===== src/rtl/reg_file_seq_pkg.sv =====
// rtl/reg_file_seq_pkg.sv - shared constants and types for the register-file sequencer
// Purpose: datapath/address widths, opcode encoding and FSM state encoding.
// Optional feature macro used by importers: REG_SEQ_FLAGS_EN.
package reg_file_seq_pkg;

    localparam int DATA_W = 16;
    localparam int ADDR_W = 6;

    typedef enum logic [2:0] {
        OP_MOV = 3'd0,
        OP_ADD = 3'd1,
        OP_SUB = 3'd2,
        OP_AND = 3'd3,
        OP_OR  = 3'd4,
        OP_XOR = 3'd5,
        OP_LDI = 3'd6,
        OP_CMP = 3'd7
    } opcode_t;

    typedef enum logic [1:0] {
        ST_IDLE  = 2'd0,
        ST_READ  = 2'd1,
        ST_EXEC  = 2'd2,
        ST_WRITE = 2'd3
    } seq_state_t;

endpackage


===== src/rtl/reg_file_seq_alu.sv =====
// rtl/reg_file_seq_alu.sv - combinational ALU for the register-file sequencer
// Purpose: computes the instruction result at DATA_W+1 bits and truncates it.
// Ports:
//   opcode  in  operation select
//   a, b    in  captured source operands
//   imm     in  immediate operand (LDI)
//   result  out DATA_W-bit wrapped result
//   carry   out carry-out for ADD, borrow for SUB/CMP, 0 otherwise
module reg_file_seq_alu
    import reg_file_seq_pkg::*;
(
    input  opcode_t           opcode,
    input  logic [DATA_W-1:0] a,
    input  logic [DATA_W-1:0] b,
    input  logic [DATA_W-1:0] imm,
    output logic [DATA_W-1:0] result,
    output logic              carry
);

    logic [DATA_W:0] wide;

    always_comb begin
        wide = '0;
        case (opcode)
            OP_MOV:         wide = {1'b0, a};
            OP_ADD:         wide = {1'b0, a} + {1'b0, b};
            // The extra top bit of a zero-extended subtraction is the borrow.
            OP_SUB, OP_CMP: wide = {1'b0, a} - {1'b0, b};
            OP_AND:         wide = {1'b0, a & b};
            OP_OR:          wide = {1'b0, a | b};
            OP_XOR:         wide = {1'b0, a ^ b};
            OP_LDI:         wide = {1'b0, imm};
            default:        wide = '0;
        endcase
        result = wide[DATA_W-1:0];
        carry  = ((opcode == OP_ADD) || (opcode == OP_SUB) || (opcode == OP_CMP))
                 ? wide[DATA_W] : 1'b0;
    end

endmodule


===== src/rtl/reg_file_sequencer.sv =====
// rtl/reg_file_sequencer.sv - single-master micro-sequencer for a 64 x 16 register file
// Purpose: accepts one instruction per handshake, reads operands through the file's
// async ports, executes, and writes back through the sync write port (port A reused
// as write address). Optional status flags under macro REG_SEQ_FLAGS_EN.
// Ports:
//   Clock, Reset                     clock, synchronous active-high reset
//   InstrValid/InstrReady            instruction handshake
//   Opcode, Dest, SrcA, SrcB, Immediate  instruction fields (sampled at accept)
//   RegAddressA/B, RegWriteEnable, RegWriteData  to register file
//   RegReadDataA/B                   from register file
//   Done                             one-cycle retire pulse
//   Zero, Carry                      status flags (REG_SEQ_FLAGS_EN only)
module reg_file_sequencer
    import reg_file_seq_pkg::*;
(
    input  logic              Clock,
    input  logic              Reset,
    input  logic              InstrValid,
    output logic              InstrReady,
    input  logic [2:0]        Opcode,
    input  logic [ADDR_W-1:0] Dest,
    input  logic [ADDR_W-1:0] SrcA,
    input  logic [ADDR_W-1:0] SrcB,
    input  logic [DATA_W-1:0] Immediate,
    output logic [ADDR_W-1:0] RegAddressA,
    output logic [ADDR_W-1:0] RegAddressB,
    output logic              RegWriteEnable,
    output logic [DATA_W-1:0] RegWriteData,
    input  logic [DATA_W-1:0] RegReadDataA,
    input  logic [DATA_W-1:0] RegReadDataB,
    output logic              Done
`ifdef REG_SEQ_FLAGS_EN
    ,
    output logic              Zero,
    output logic              Carry
`endif
);

    seq_state_t        state_q,  state_d;
    opcode_t           opcode_q, opcode_d;
    logic [ADDR_W-1:0] dest_q,   dest_d;
    logic [ADDR_W-1:0] src_a_q,  src_a_d;
    logic [ADDR_W-1:0] src_b_q,  src_b_d;
    logic [DATA_W-1:0] imm_q,    imm_d;
    logic [DATA_W-1:0] op_a_q,   op_a_d;
    logic [DATA_W-1:0] op_b_q,   op_b_d;
    logic [DATA_W-1:0] result_q, result_d;
`ifdef REG_SEQ_FLAGS_EN
    logic              zero_q,   zero_d;
    logic              carry_q,  carry_d;
`endif

    logic [DATA_W-1:0] alu_result;
    logic              alu_carry;

    reg_file_seq_alu u_alu (
        .opcode (opcode_q),
        .a      (op_a_q),
        .b      (op_b_q),
        .imm    (imm_q),
        .result (alu_result),
        .carry  (alu_carry)
    );

    always_comb begin
        state_d        = state_q;
        opcode_d       = opcode_q;
        dest_d         = dest_q;
        src_a_d        = src_a_q;
        src_b_d        = src_b_q;
        imm_d          = imm_q;
        op_a_d         = op_a_q;
        op_b_d         = op_b_q;
        result_d       = result_q;
`ifdef REG_SEQ_FLAGS_EN
        zero_d         = zero_q;
        carry_d        = carry_q;
`endif
        InstrReady     = (state_q == ST_IDLE) && !Reset;
        RegAddressA    = '0;
        RegAddressB    = '0;
        RegWriteEnable = 1'b0;
        RegWriteData   = '0;
        Done           = 1'b0;

        case (state_q)
            ST_IDLE: begin
                if (InstrValid && InstrReady) begin
                    opcode_d = opcode_t'(Opcode);
                    dest_d   = Dest;
                    src_a_d  = SrcA;
                    src_b_d  = SrcB;
                    imm_d    = Immediate;
                    // LDI needs no register operands, so it skips the read cycle.
                    state_d  = (opcode_t'(Opcode) == OP_LDI) ? ST_EXEC : ST_READ;
                end
            end
            ST_READ: begin
                RegAddressA = src_a_q;
                RegAddressB = src_b_q;
                op_a_d      = RegReadDataA;
                op_b_d      = RegReadDataB;
                state_d     = ST_EXEC;
            end
            ST_EXEC: begin
                result_d = alu_result;
`ifdef REG_SEQ_FLAGS_EN
                if ((opcode_q != OP_MOV) && (opcode_q != OP_LDI)) begin
                    zero_d  = (alu_result == '0);
                    carry_d = alu_carry;
                end
`endif
                state_d  = ST_WRITE;
            end
            ST_WRITE: begin
                RegAddressA    = dest_q;
                RegWriteData   = result_q;
                // Reset landing on the write cycle must not commit or retire.
                RegWriteEnable = (opcode_q != OP_CMP) && !Reset;
                Done           = !Reset;
                state_d        = ST_IDLE;
            end
            default: state_d = ST_IDLE;
        endcase
    end

    always_ff @(posedge Clock) begin
        if (Reset) begin
            state_q  <= ST_IDLE;
            opcode_q <= OP_MOV;
            dest_q   <= '0;
            src_a_q  <= '0;
            src_b_q  <= '0;
            imm_q    <= '0;
            op_a_q   <= '0;
            op_b_q   <= '0;
            result_q <= '0;
`ifdef REG_SEQ_FLAGS_EN
            zero_q   <= 1'b0;
            carry_q  <= 1'b0;
`endif
        end else begin
            state_q  <= state_d;
            opcode_q <= opcode_d;
            dest_q   <= dest_d;
            src_a_q  <= src_a_d;
            src_b_q  <= src_b_d;
            imm_q    <= imm_d;
            op_a_q   <= op_a_d;
            op_b_q   <= op_b_d;
            result_q <= result_d;
`ifdef REG_SEQ_FLAGS_EN
            zero_q   <= zero_d;
            carry_q  <= carry_d;
`endif
        end
    end

`ifdef REG_SEQ_FLAGS_EN
    assign Zero  = zero_q;
    assign Carry = carry_q;
`endif

endmodule


===== config.mk =====
export PLATFORM = ihp-sg13g2
export DESIGN_NAME = reg_file_sequencer
export DESIGN_NICKNAME = d
export VERILOG_FILES = /design/src/rtl/reg_file_seq_pkg.sv /design/src/rtl/reg_file_seq_alu.sv /design/src/rtl/reg_file_sequencer.sv
export SDC_FILE = /design/constraint.sdc
export NUM_CORES = 1
export LEC_CHECK = 0
export ABC_AREA = 1
export BUFFER_PORTS_ARGS = -buffer_cell sg13g2_buf_2
export CAP_MARGIN = 20
export CORE_MARGIN = 20
export CORE_UTILIZATION = 35
export CTS_CLUSTER_SIZE = 4
export DETAILED_ROUTE_END_ITERATION = 6
export PLACE_DENSITY = 0.65
export SLEW_MARGIN = 10
export SYNTH_ARGS = -nofsm -noshare
export SYNTH_HDL_FRONTEND = slang
export SYNTH_SLANG_ARGS = --single-unit

===== constraint.sdc =====
create_clock -name Clock -period 6 [get_ports Clock]
set_input_delay 0.3 -clock Clock [delete_from_list [all_inputs] [get_ports Clock]]
set_output_delay 0.3 -clock Clock [all_outputs]
set_load 0.03 [all_outputs]

# ---- Word level (Yosys, flattened, before mapping)
# Index checks and enable logic that the tools add are counted.
dict set report classes {
  n_reduce_logical 8
  addsub 2
  eq_ne 13
  n_bitwise 3
  muxes 9
}
# op count
set ops {}
lappend ops {{one-hot mux 16 bit (7 select lines)} 1}
lappend ops {{adder 16 bit} 1}
lappend ops {{AND 16 bit} 1}
lappend ops {{2-to-1 mux 16 bit} 1}
lappend ops {{bitwise OR 16 bit} 1}
lappend ops {{subtractor 16 bit} 1}
lappend ops {{XOR 16 bit} 1}
lappend ops {{== test 3 bit, second input constant} 5}
lappend ops {{one-hot mux 6 bit (2 select lines)} 1}
lappend ops {{one-hot mux 2 bit (4 select lines)} 1}
lappend ops {{== test 3 x 2 -> 1 bit, second input constant} 2}
lappend ops {{2-to-1 mux 6 bit} 1}
lappend ops {{== test 2 bit, second input constant} 2}
lappend ops {{2-to-1 mux 2 bit} 2}
lappend ops {{== test 3 x 1 -> 1 bit, second input constant} 1}
lappend ops {{logical AND 1 bit} 3}
lappend ops {{logical NOT 3 bit} 1}
lappend ops {{inequality test 3 bit, second input constant} 1}
lappend ops {{== test 2 x 1 -> 1 bit, second input constant} 1}
lappend ops {{logical NOT 2 bit} 1}
lappend ops {{2-to-1 mux 1 bit} 2}
lappend ops {{inequality test 2 x 1 -> 1 bit, second input constant} 1}
lappend ops {{AND reduction 2 bit} 1}
lappend ops {{OR reduction 2 bit} 1}
lappend ops {{logical NOT 1 bit} 1}
dict set report word_totals {
  input_bits 72
  elab_cells 44
  reg_bits 87
}

# ---- Logic depth before layout (Yosys ltp)
# Gate-level depths: netlist (run 1).
dict set report logic_depth {
  ltp_word 5
  depth_mapped 30
}

# ---- By module
# Synthesis (run 1) repeated with hierarchy kept, for this count alone.
dict set report unflattened {
  cells_unflattened 856
  area_unflattened_um2 10816.8
}
# mod cells_each area_each_um2 n_inst
set modules_own_cells {}
lappend modules_own_cells {reg_file_sequencer 528 7892.6 1}
lappend modules_own_cells {reg_file_seq_alu 328 2924.2 1}

# ---- Worst setup path before layout (run 1)
# Ideal clock, no wire load.
dict set report synth_timing {
  kind {register -> register}
  start {reg opcode_q[2]}
  end {reg result_q[15]}
  setup_slack_ns 3.888
  path_stages_with_launch 30
  t_required_ns 5.878
  setup_ns 0.122
  t_arrival_ns 1.990
  cell_sequence {dfrbpq_1 > buf_16 > nand3_1 > nand2_2 > buf_8 > inv_8 > nand2_2 > nand2_2 > nand3_1 > nor2b_2 > nand2_2 > nand2_2 > nand2_2 > nand2_2 > nand2_2 > nand2_2 > nand2_2 > nand2_2 > nand3_1 > nand2_2 > nand3_1 > nand2_2 > nand3_1 > nand2_2 > nand3_1 > nand2_2 > nand2_2 > nand2_2 > nand3_1 > a21oi_2}
}
# item line
set synth_rtl {}
lappend synth_rtl {{start, declared} reg_file_sequencer.sv:40} ;# opcode_t opcode_q, opcode_d;
lappend synth_rtl {{start signal, assigned} reg_file_sequencer.sv:144} ;# opcode_q <= opcode_d;
lappend synth_rtl {{end signal, assigned} reg_file_sequencer.sv:151} ;# result_q <= result_d;
lappend synth_rtl {{end, declared} reg_file_sequencer.sv:47} ;# logic [DATA_W-1:0] result_q, result_d;

==> out/qor.yml, run 1 <==
die-area_mm2: 0.0422
gp_congestion: 0.551
fin_crit_sh_pct: 41.7
clock.fmax_mhz: 400
leakage_nw: 986
hold_start: "RegReadDataB[9]"
grt_pass1_wl_um: 33200
wire_per_inst_um: 23.3
syn_inst: 695
peakVddDrop_mv: 3.01
pre_cts_ws_ns: 3.52
r2r_cells: 28
dr.pass1.iters: 4
reg2reg_to: "result_q[15]"
hpwl_um: 17400
hp-class: "primary input to flip-flop"
initial_core_util_pct: 35.7
die_x_um: 205
drv_slew: 0
hold_buffers: 0
die_h_um: 205
criticalPathCategory: "flip-flop to flip-flop"
clock_sinks: 87
cp_max_fo: 8
port_buffers: 102
reg2reg_setup_slack_ns: 3.50
drv_fanout: 1
fillers: 1695
track_usage_pct: 7.02
critPathLaunch: "opcode_q[2]"
synth_area_per_cell_um2: 13.8
diodes: 0
drt_iter0_drc: 197
final.min_clock_period_ns: 2.50
area_delta_synth_final_pct: 24.2
powerDensity_mw_per_mm2: 153
synth_top_flop_cell: "dfrbpq_1"
wl_um: 21400
cp_common_cell: "nand2_2"
synth-seq-area-share_pct: 44.5
nets: 982
finClkSkew_ns: 0.0118
clk_pin_slew_ns: 0.03
register_area_mm2: 0.00426
cts_inserted_buffers: 17
root_buffer: "buf_8"
clk_latency_ns: 0.31
fin_tns_setup_ns: 0
grt_pass1_vias: 5207
cap_violations: 0
cts_tree: "built"
cts_setup_buffers: 0
stdcell_area_mm2: 0.0119
crit_slowest_cell: "dfrbpq_1"
ant_nets: 0
relSlewSlack_pct: 76.0
drc: 0
coreArea_mm2: 0.0268
slowest_delay_ns: 0.25
worstHoldPathCells: 3
rsz0062_at_grt: "no"
multi_input_area_mm2: 0.00435
hold_path_end: "op_b_q[9]"
cp_data_arrival_time_ns: 2.69
placed_area_mm2: 0.0111
final_hold_viol_count: 0
worst_pin_slew_ns: 0.602
io_pins: 103
ys.warnings.count: 1
netlist-cell-type-count: 30
grt_start_max_net_pins: 17
r2r_start: "opcode_q[2]"
syn_area_mm2: 0.00958
vias: 5004
placementRows: 43
required_ns: 6.19
crit_path_end_kind: "flip-flop"
start_kind: "flip-flop"
antenna_found_initial: 0
via_per_inst: 5.46
failed_checks: "max-fanout violations"
taps: 0
cts-resized-gates: 0
grt_overflow: 0
worst_slack_ns: 3.50
final_core_util_pct: 44.3
clock_path_buffers: 2
setup_viol: 0
synth_seq_cells: 87
drive_gt1_share_pct: 16.5
status: "complete, but fails checks"
h-tree-depth: 4
==> metrics by stage <==
stage | total power [mW] | std cells | hold slack [ns]
CTS | 1.83 | 917 | 0.170
floorplan | 1.15 | 781 | 0.266
detailed placement | 1.23 | 891 | 0.278
finish | 1.82 | 917 | 0.185
global route | 1.91 | 917 | 0.150
global placement | 1.23 | 891 | 0.276
==> worst max path at each step <==
stage / endpoint / depth (start not counted)
4_1_cts: result_q[15] / 28
3_5_place_dp: result_q[15] / 28
5_1_grt: result_q[14] / 28
2_1_floorplan: result_q[15] / 29
6_report: result_q[15] / 28
3_3_place_gp: result_q[15] / 28
==> cells in the mapped netlist (all sizes together) (14+ instances only) <==
master,count,area [µm²]
xnor2,17,247
a22oi,14,152
dfrbpq,87,4260
inv,99,564
nor3,14,127
nor2b,16,149
nand3,24,218
buf,42,390
a221oi,15,218
a21oi,93,855
o21ai,120,1090
nor2,60,443
nand2,62,526
==> cells by family after synthesis <==
group           Yosys count  synth area share (%)
compound gates          243                  24.3
simple gates            206                  18.6
buf+inv                 141                  9.96
flops                    87                  44.5
xor+xnor                 17                  2.58
other cells               1                0.0758
==> worst max-delay path: cells and delay by family, from the launching register on <==
family,cells,cell delay [ns]
flops,1,0.25
buf+inv,2,0.30
simple gates,25,1.78
compound gates,1,0.07
==> cell usage in the layout (no fill, tap or decap), types with 24 or more instances in the layout <==
cell and n:
o21ai_1 120, inv_1 102, buf_2 102, a21oi_1 91, dfrbpq_1 87, tiehi 87
nor2_1 58, buf_1 50, nand2_1 41, nand3_1 24
==> layer usage <==
layer	GRT usage (%)	routed length (µm)	vias up
Metal3	12.6	10600	71
Metal5	0	0	-
Metal2	15.7	10500	2179
Metal1	-	-	2754
Metal4	0	272	0
==> final cells by class <==
class	instances	share of cell area, %
multi-input cells	466	36.6
tie cells	87	5.31
flip-flops and latches	87	35.8
inverters	99	4.74
repair buffers	152	10.8
clock buffers	17	6.30
clock inverters	9	0.412
==> registers in the layout, summed over array words and instances (netlist names) <==
name / count
dest_q: 6
imm_q: 16
op_a_q: 16
op_b_q: 16
opcode_q: 3
result_q: 16
src_a_q: 6
src_b_q: 6
state_q: 2
==> where the power goes <==
| part | switching, mW | internal, mW |
|---|---|---|
| Clock | 0.187 | 0.404 |
| Combinational | 0.217 | 0.137 |
| Sequential | 0.0194 | 0.857 |
| Total | 0.423 | 1.40 |
No activity file was read; power rests on OpenSTA's default activity.
==> run 2, diff against run 1 <==
Settings changed: ABC_AREA 1 to 0, PLACE_DENSITY 0.65 to 0.66.
Clock period 6 ns to 2.2 ns, I/O delays scaled along.
==> run 2 against run 1 <==
  * The run still ends with max-fanout violations unresolved
  * Synthesized cell count rose by 23%
  * Sequential power grew to 2.6 times the previous value
  * Worst hold slack worse by 0.17 ns
  * Non-clock buffer count increased by 145
  * Critical path depth decreased by 13
  * Highest routed layer is now Metal5
==> out/qor.yml, run 2 <==
crit_path_end_kind: "flip-flop"  # unchanged
final_cell_mix: "nand2_1, buf_1, buf_2"  # was o21ai_1, inv_1, buf_2
ys_top_cells_by_count: "nand2_1, a21oi_1, dfrbpq_1"  # was o21ai_1, inv_1, a21oi_1
synth_top_area_share_pct: 37.5  # was 44.5%
netlist-cell-type-count: 32  # was 30
wl_um: 28100  # was 21,400 µm
gp_congestion: 0.543  # was 0.551
grt_overflow: 0  # unchanged
cts_inserted_buffers: 17  # unchanged
grt_pass1_wl_um: 42900  # was 33,200 µm
cp_data_arrival_time_ns: 2.35  # was 2.69 ns
ant_nets: 0  # unchanged
synth_seq_cells: 87  # unchanged
drc: 0  # unchanged
clock_path_buffers: 2  # unchanged
via_per_inst: 5.60  # was 5.46
die-area_mm2: 0.0485  # was 0.0422 mm²
clk_latency_ns: 0.29  # was 0.31 ns
failed_checks: "max-fanout violations"  # unchanged
placementRows: 46  # was 43
instances_no_fill: 1178  # was 917
synth-seq-area-share_pct: 37.5  # was 44.5%
fillers: 1940  # was 1,695
die_x_um: 220  # was 205 µm
clock_sinks: 87  # unchanged
syn_area_mm2: 0.0114  # was 0.00958 mm²
final_hold_viol_count: 0  # unchanged
drt_iter0_drc: 268  # was 197
h-tree-depth: 4  # unchanged
drv_slew: 0  # unchanged
diodes: 0  # unchanged
coreArea_mm2: 0.0313  # was 0.0268 mm²
synth_xor_area_share_pct: 4.98  # was 2.58%
peakVddDrop_mv: 10.8  # was 3.01 mV
grt_start_max_net_pins: 17  # unchanged
root_buffer: "buf_8"  # unchanged
yosys.area.top_type: "dfrbpq_1"  # unchanged
synth_top_flop_cell: "dfrbpq_1"  # unchanged
synthMuxAreaShare_pct: 1.60  # was 0%
syn_inst: 858  # was 695
hp-class: "primary input to flip-flop"  # unchanged
taps: 0  # unchanged
track_usage_pct: 7.62  # was 7.02%
dr_wl_metal3_um: 13500  # was 10,600 µm
die_h_um: 220  # was 205 µm
required_ns: 2.38  # was 6.19 ns
synth_compound_area_share_pct: 19.6  # was 24.3%
grt_pass1_vias: 6751  # was 5,207
wire_per_inst_um: 23.8  # was 23.3 µm
final_core_util_pct: 47.9  # was 44.3%
area_delta_synth_final_pct: 31.9  # was 24.2%
clk_pin_slew_ns: 0.03  # about the same
wl_metal2_um: 13600  # was 10,500 µm
ys.warnings.count: 1  # unchanged
status: "complete, but fails checks"  # unchanged
vias: 6592  # was 5,004
port_buffers: 102  # unchanged
final.min_clock_period_ns: 2.17  # was 2.50 ns
synth_comb_area_leader: "simple AND/OR/NAND/NOR gates"  # was compound AO/OA/AOI/OAI gates
leakage_nw: 1090  # was 986 nW
drive_gt1_share_pct: 12.5  # was 16.5%
antenna_found_initial: 0  # unchanged
synth_area_per_cell_um2: 13.2  # was 13.8 µm²
metal4_length_um: 923  # was 272 µm
ys_top_cells_by_area: "dfrbpq_1, nand2_1, a21oi_1, o21ai_1, buf_1"  # was dfrbpq_1, o21ai_1, a21oi_1, inv_1, nor2_1
worst_pin_slew_ns: 0.565  # was 0.602 ns
finClkSkew_ns: 0.00371  # was 0.0118 ns
clock.fmax_mhz: 461  # was 400 MHz
cts_tree: "built"  # unchanged
cp_max_fo: 7  # was 8
criticalPathCategory: "flip-flop to flip-flop"  # unchanged
start_kind: "flip-flop"  # unchanged
relSlewSlack_pct: 77.5  # was 76.0%
setup_viol: 0  # unchanged
powerDensity_mw_per_mm2: 336  # was 153 mW/mm²
io_pins: 103  # unchanged
drv_fanout: 1  # unchanged
post-synth-top-count-cell: "nand2_1"  # was o21ai_1
cap_violations: 0  # unchanged
initial_core_util_pct: 36.3  # was 35.7%
place_inst: 1066  # was 891
synth_simple_gate_area_share_pct: 28.5  # was 18.6%
hpwl_um: 21800  # was 17,400 µm
fin_crit_sh_pct: 98.6  # was 41.7%
final_common_cell: "nand2_1"  # was o21ai_1
nets: 1243  # was 982
whs_ns: 0.0102  # was 0.185 ns
dr.pass1.iters: 5  # was 4
==> run 2: cell count changes in the layout (fill, tap and decap cells not counted), moves of 10 or more <==
| cell | previous run | this run |
|---|---|---|
| o21ai_1 | 120 | 74 |
| xnor2_1 | 17 | 32 |
| and2_1 | 7 | 53 |
| inv_1 | 102 | 31 |
| nand2_2 | 21 | 0 |
| mux2_1 | 0 | 10 |
| a221oi_1 | 15 | 25 |
| buf_2 | 102 | 113 |
| dlygate4sd3_1 | 0 | 62 |
| buf_1 | 50 | 120 |
| nand2_1 | 41 | 189 |
==> run 2: metrics by stage <==
step	setup WS (ns)	total power, mW	TNS (ns)	cell area (µm²)
floorplan	0.259	3.07	0	12000
global placement	0.0794	3.28	0	13000
detailed placement	0.0137	3.30	0	13000
CTS	0.0136	5.01	0	14800
global route	-0.121	5.24	-0.766	15000
finish	0.0304	5.03	0	15000
==> run 2: cell families after synthesis <==
logic type             Yosys count
flip-flops                      87
AO/OA/AOI/OAI                  224
AND/OR/NAND/NOR                385
buffers and inverters          112
multiplexers                    10
XOR/XNOR                        39
other                            1
==> run 2: path summary, 6_finish.rpt <==
| path | start | to | slack [ns] | cells after the start |
|---|---|---|---|---|
| worst max-delay path | opcode_q[0] | result_q[13] | 0.03 | 15 |
| worst min-delay path | RegReadDataB[12] | op_b_q[12] | 0.01 | 3 |
| worst max register to register | opcode_q[0] | result_q[13] | 0.03 | 15 |
| worst min register to register | src_a_q[3] | src_a_q[3] | 0.30 | 2 |
==> run 2: report_power, final <==
group / internal (mW) / switching (mW)
combinational: 0.485 / 0.597
clock: 1.10 / 0.524
sequential: 2.27 / 0.0552
total: 3.85 / 1.18
==> run 2: layer usage <==
metal	GRT usage [%]	share of wire (%)
Metal5	0	0.036
Metal4	0.201	3.3
Metal3	13.4	48
Metal2	17.3	49
==> run 2: worst max-delay path, cell delays in order (launching register included) <==
cell and delay (ns):
dfrbpq_1 0.19, xnor2_1 0.21, buf_1 0.11, buf_1 0.08, nand4_1 0.05, nand4_1 0.13
a221oi_1 0.28, buf_2 0.15, nand3_1 0.12, nand3_1 0.08, buf_4 0.11, nor4_2 0.05
or3_1 0.18, and4_1 0.11, nor4_2 0.12, nor3_2 0.06
==> run 2: timing repair <==
action,CTS,global route
hold buffers,62,0
setup buffers,0,25
endpoints found under the hold margin,62,0
setup endpoints to repair,0,9
gates resized for setup,0,6
==> run 2: final cells by class <==
cell class	instances	area [µm²]	share of cell area, %
clock buffer	17	749	5.00
clock inverter	9	49.0	0.327
inverter	23	127	0.847
multi-input combinational	658	6230	41.6
sequential	87	4260	28.5
tie	87	631	4.21
timing repair buffer	297	2940	19.6
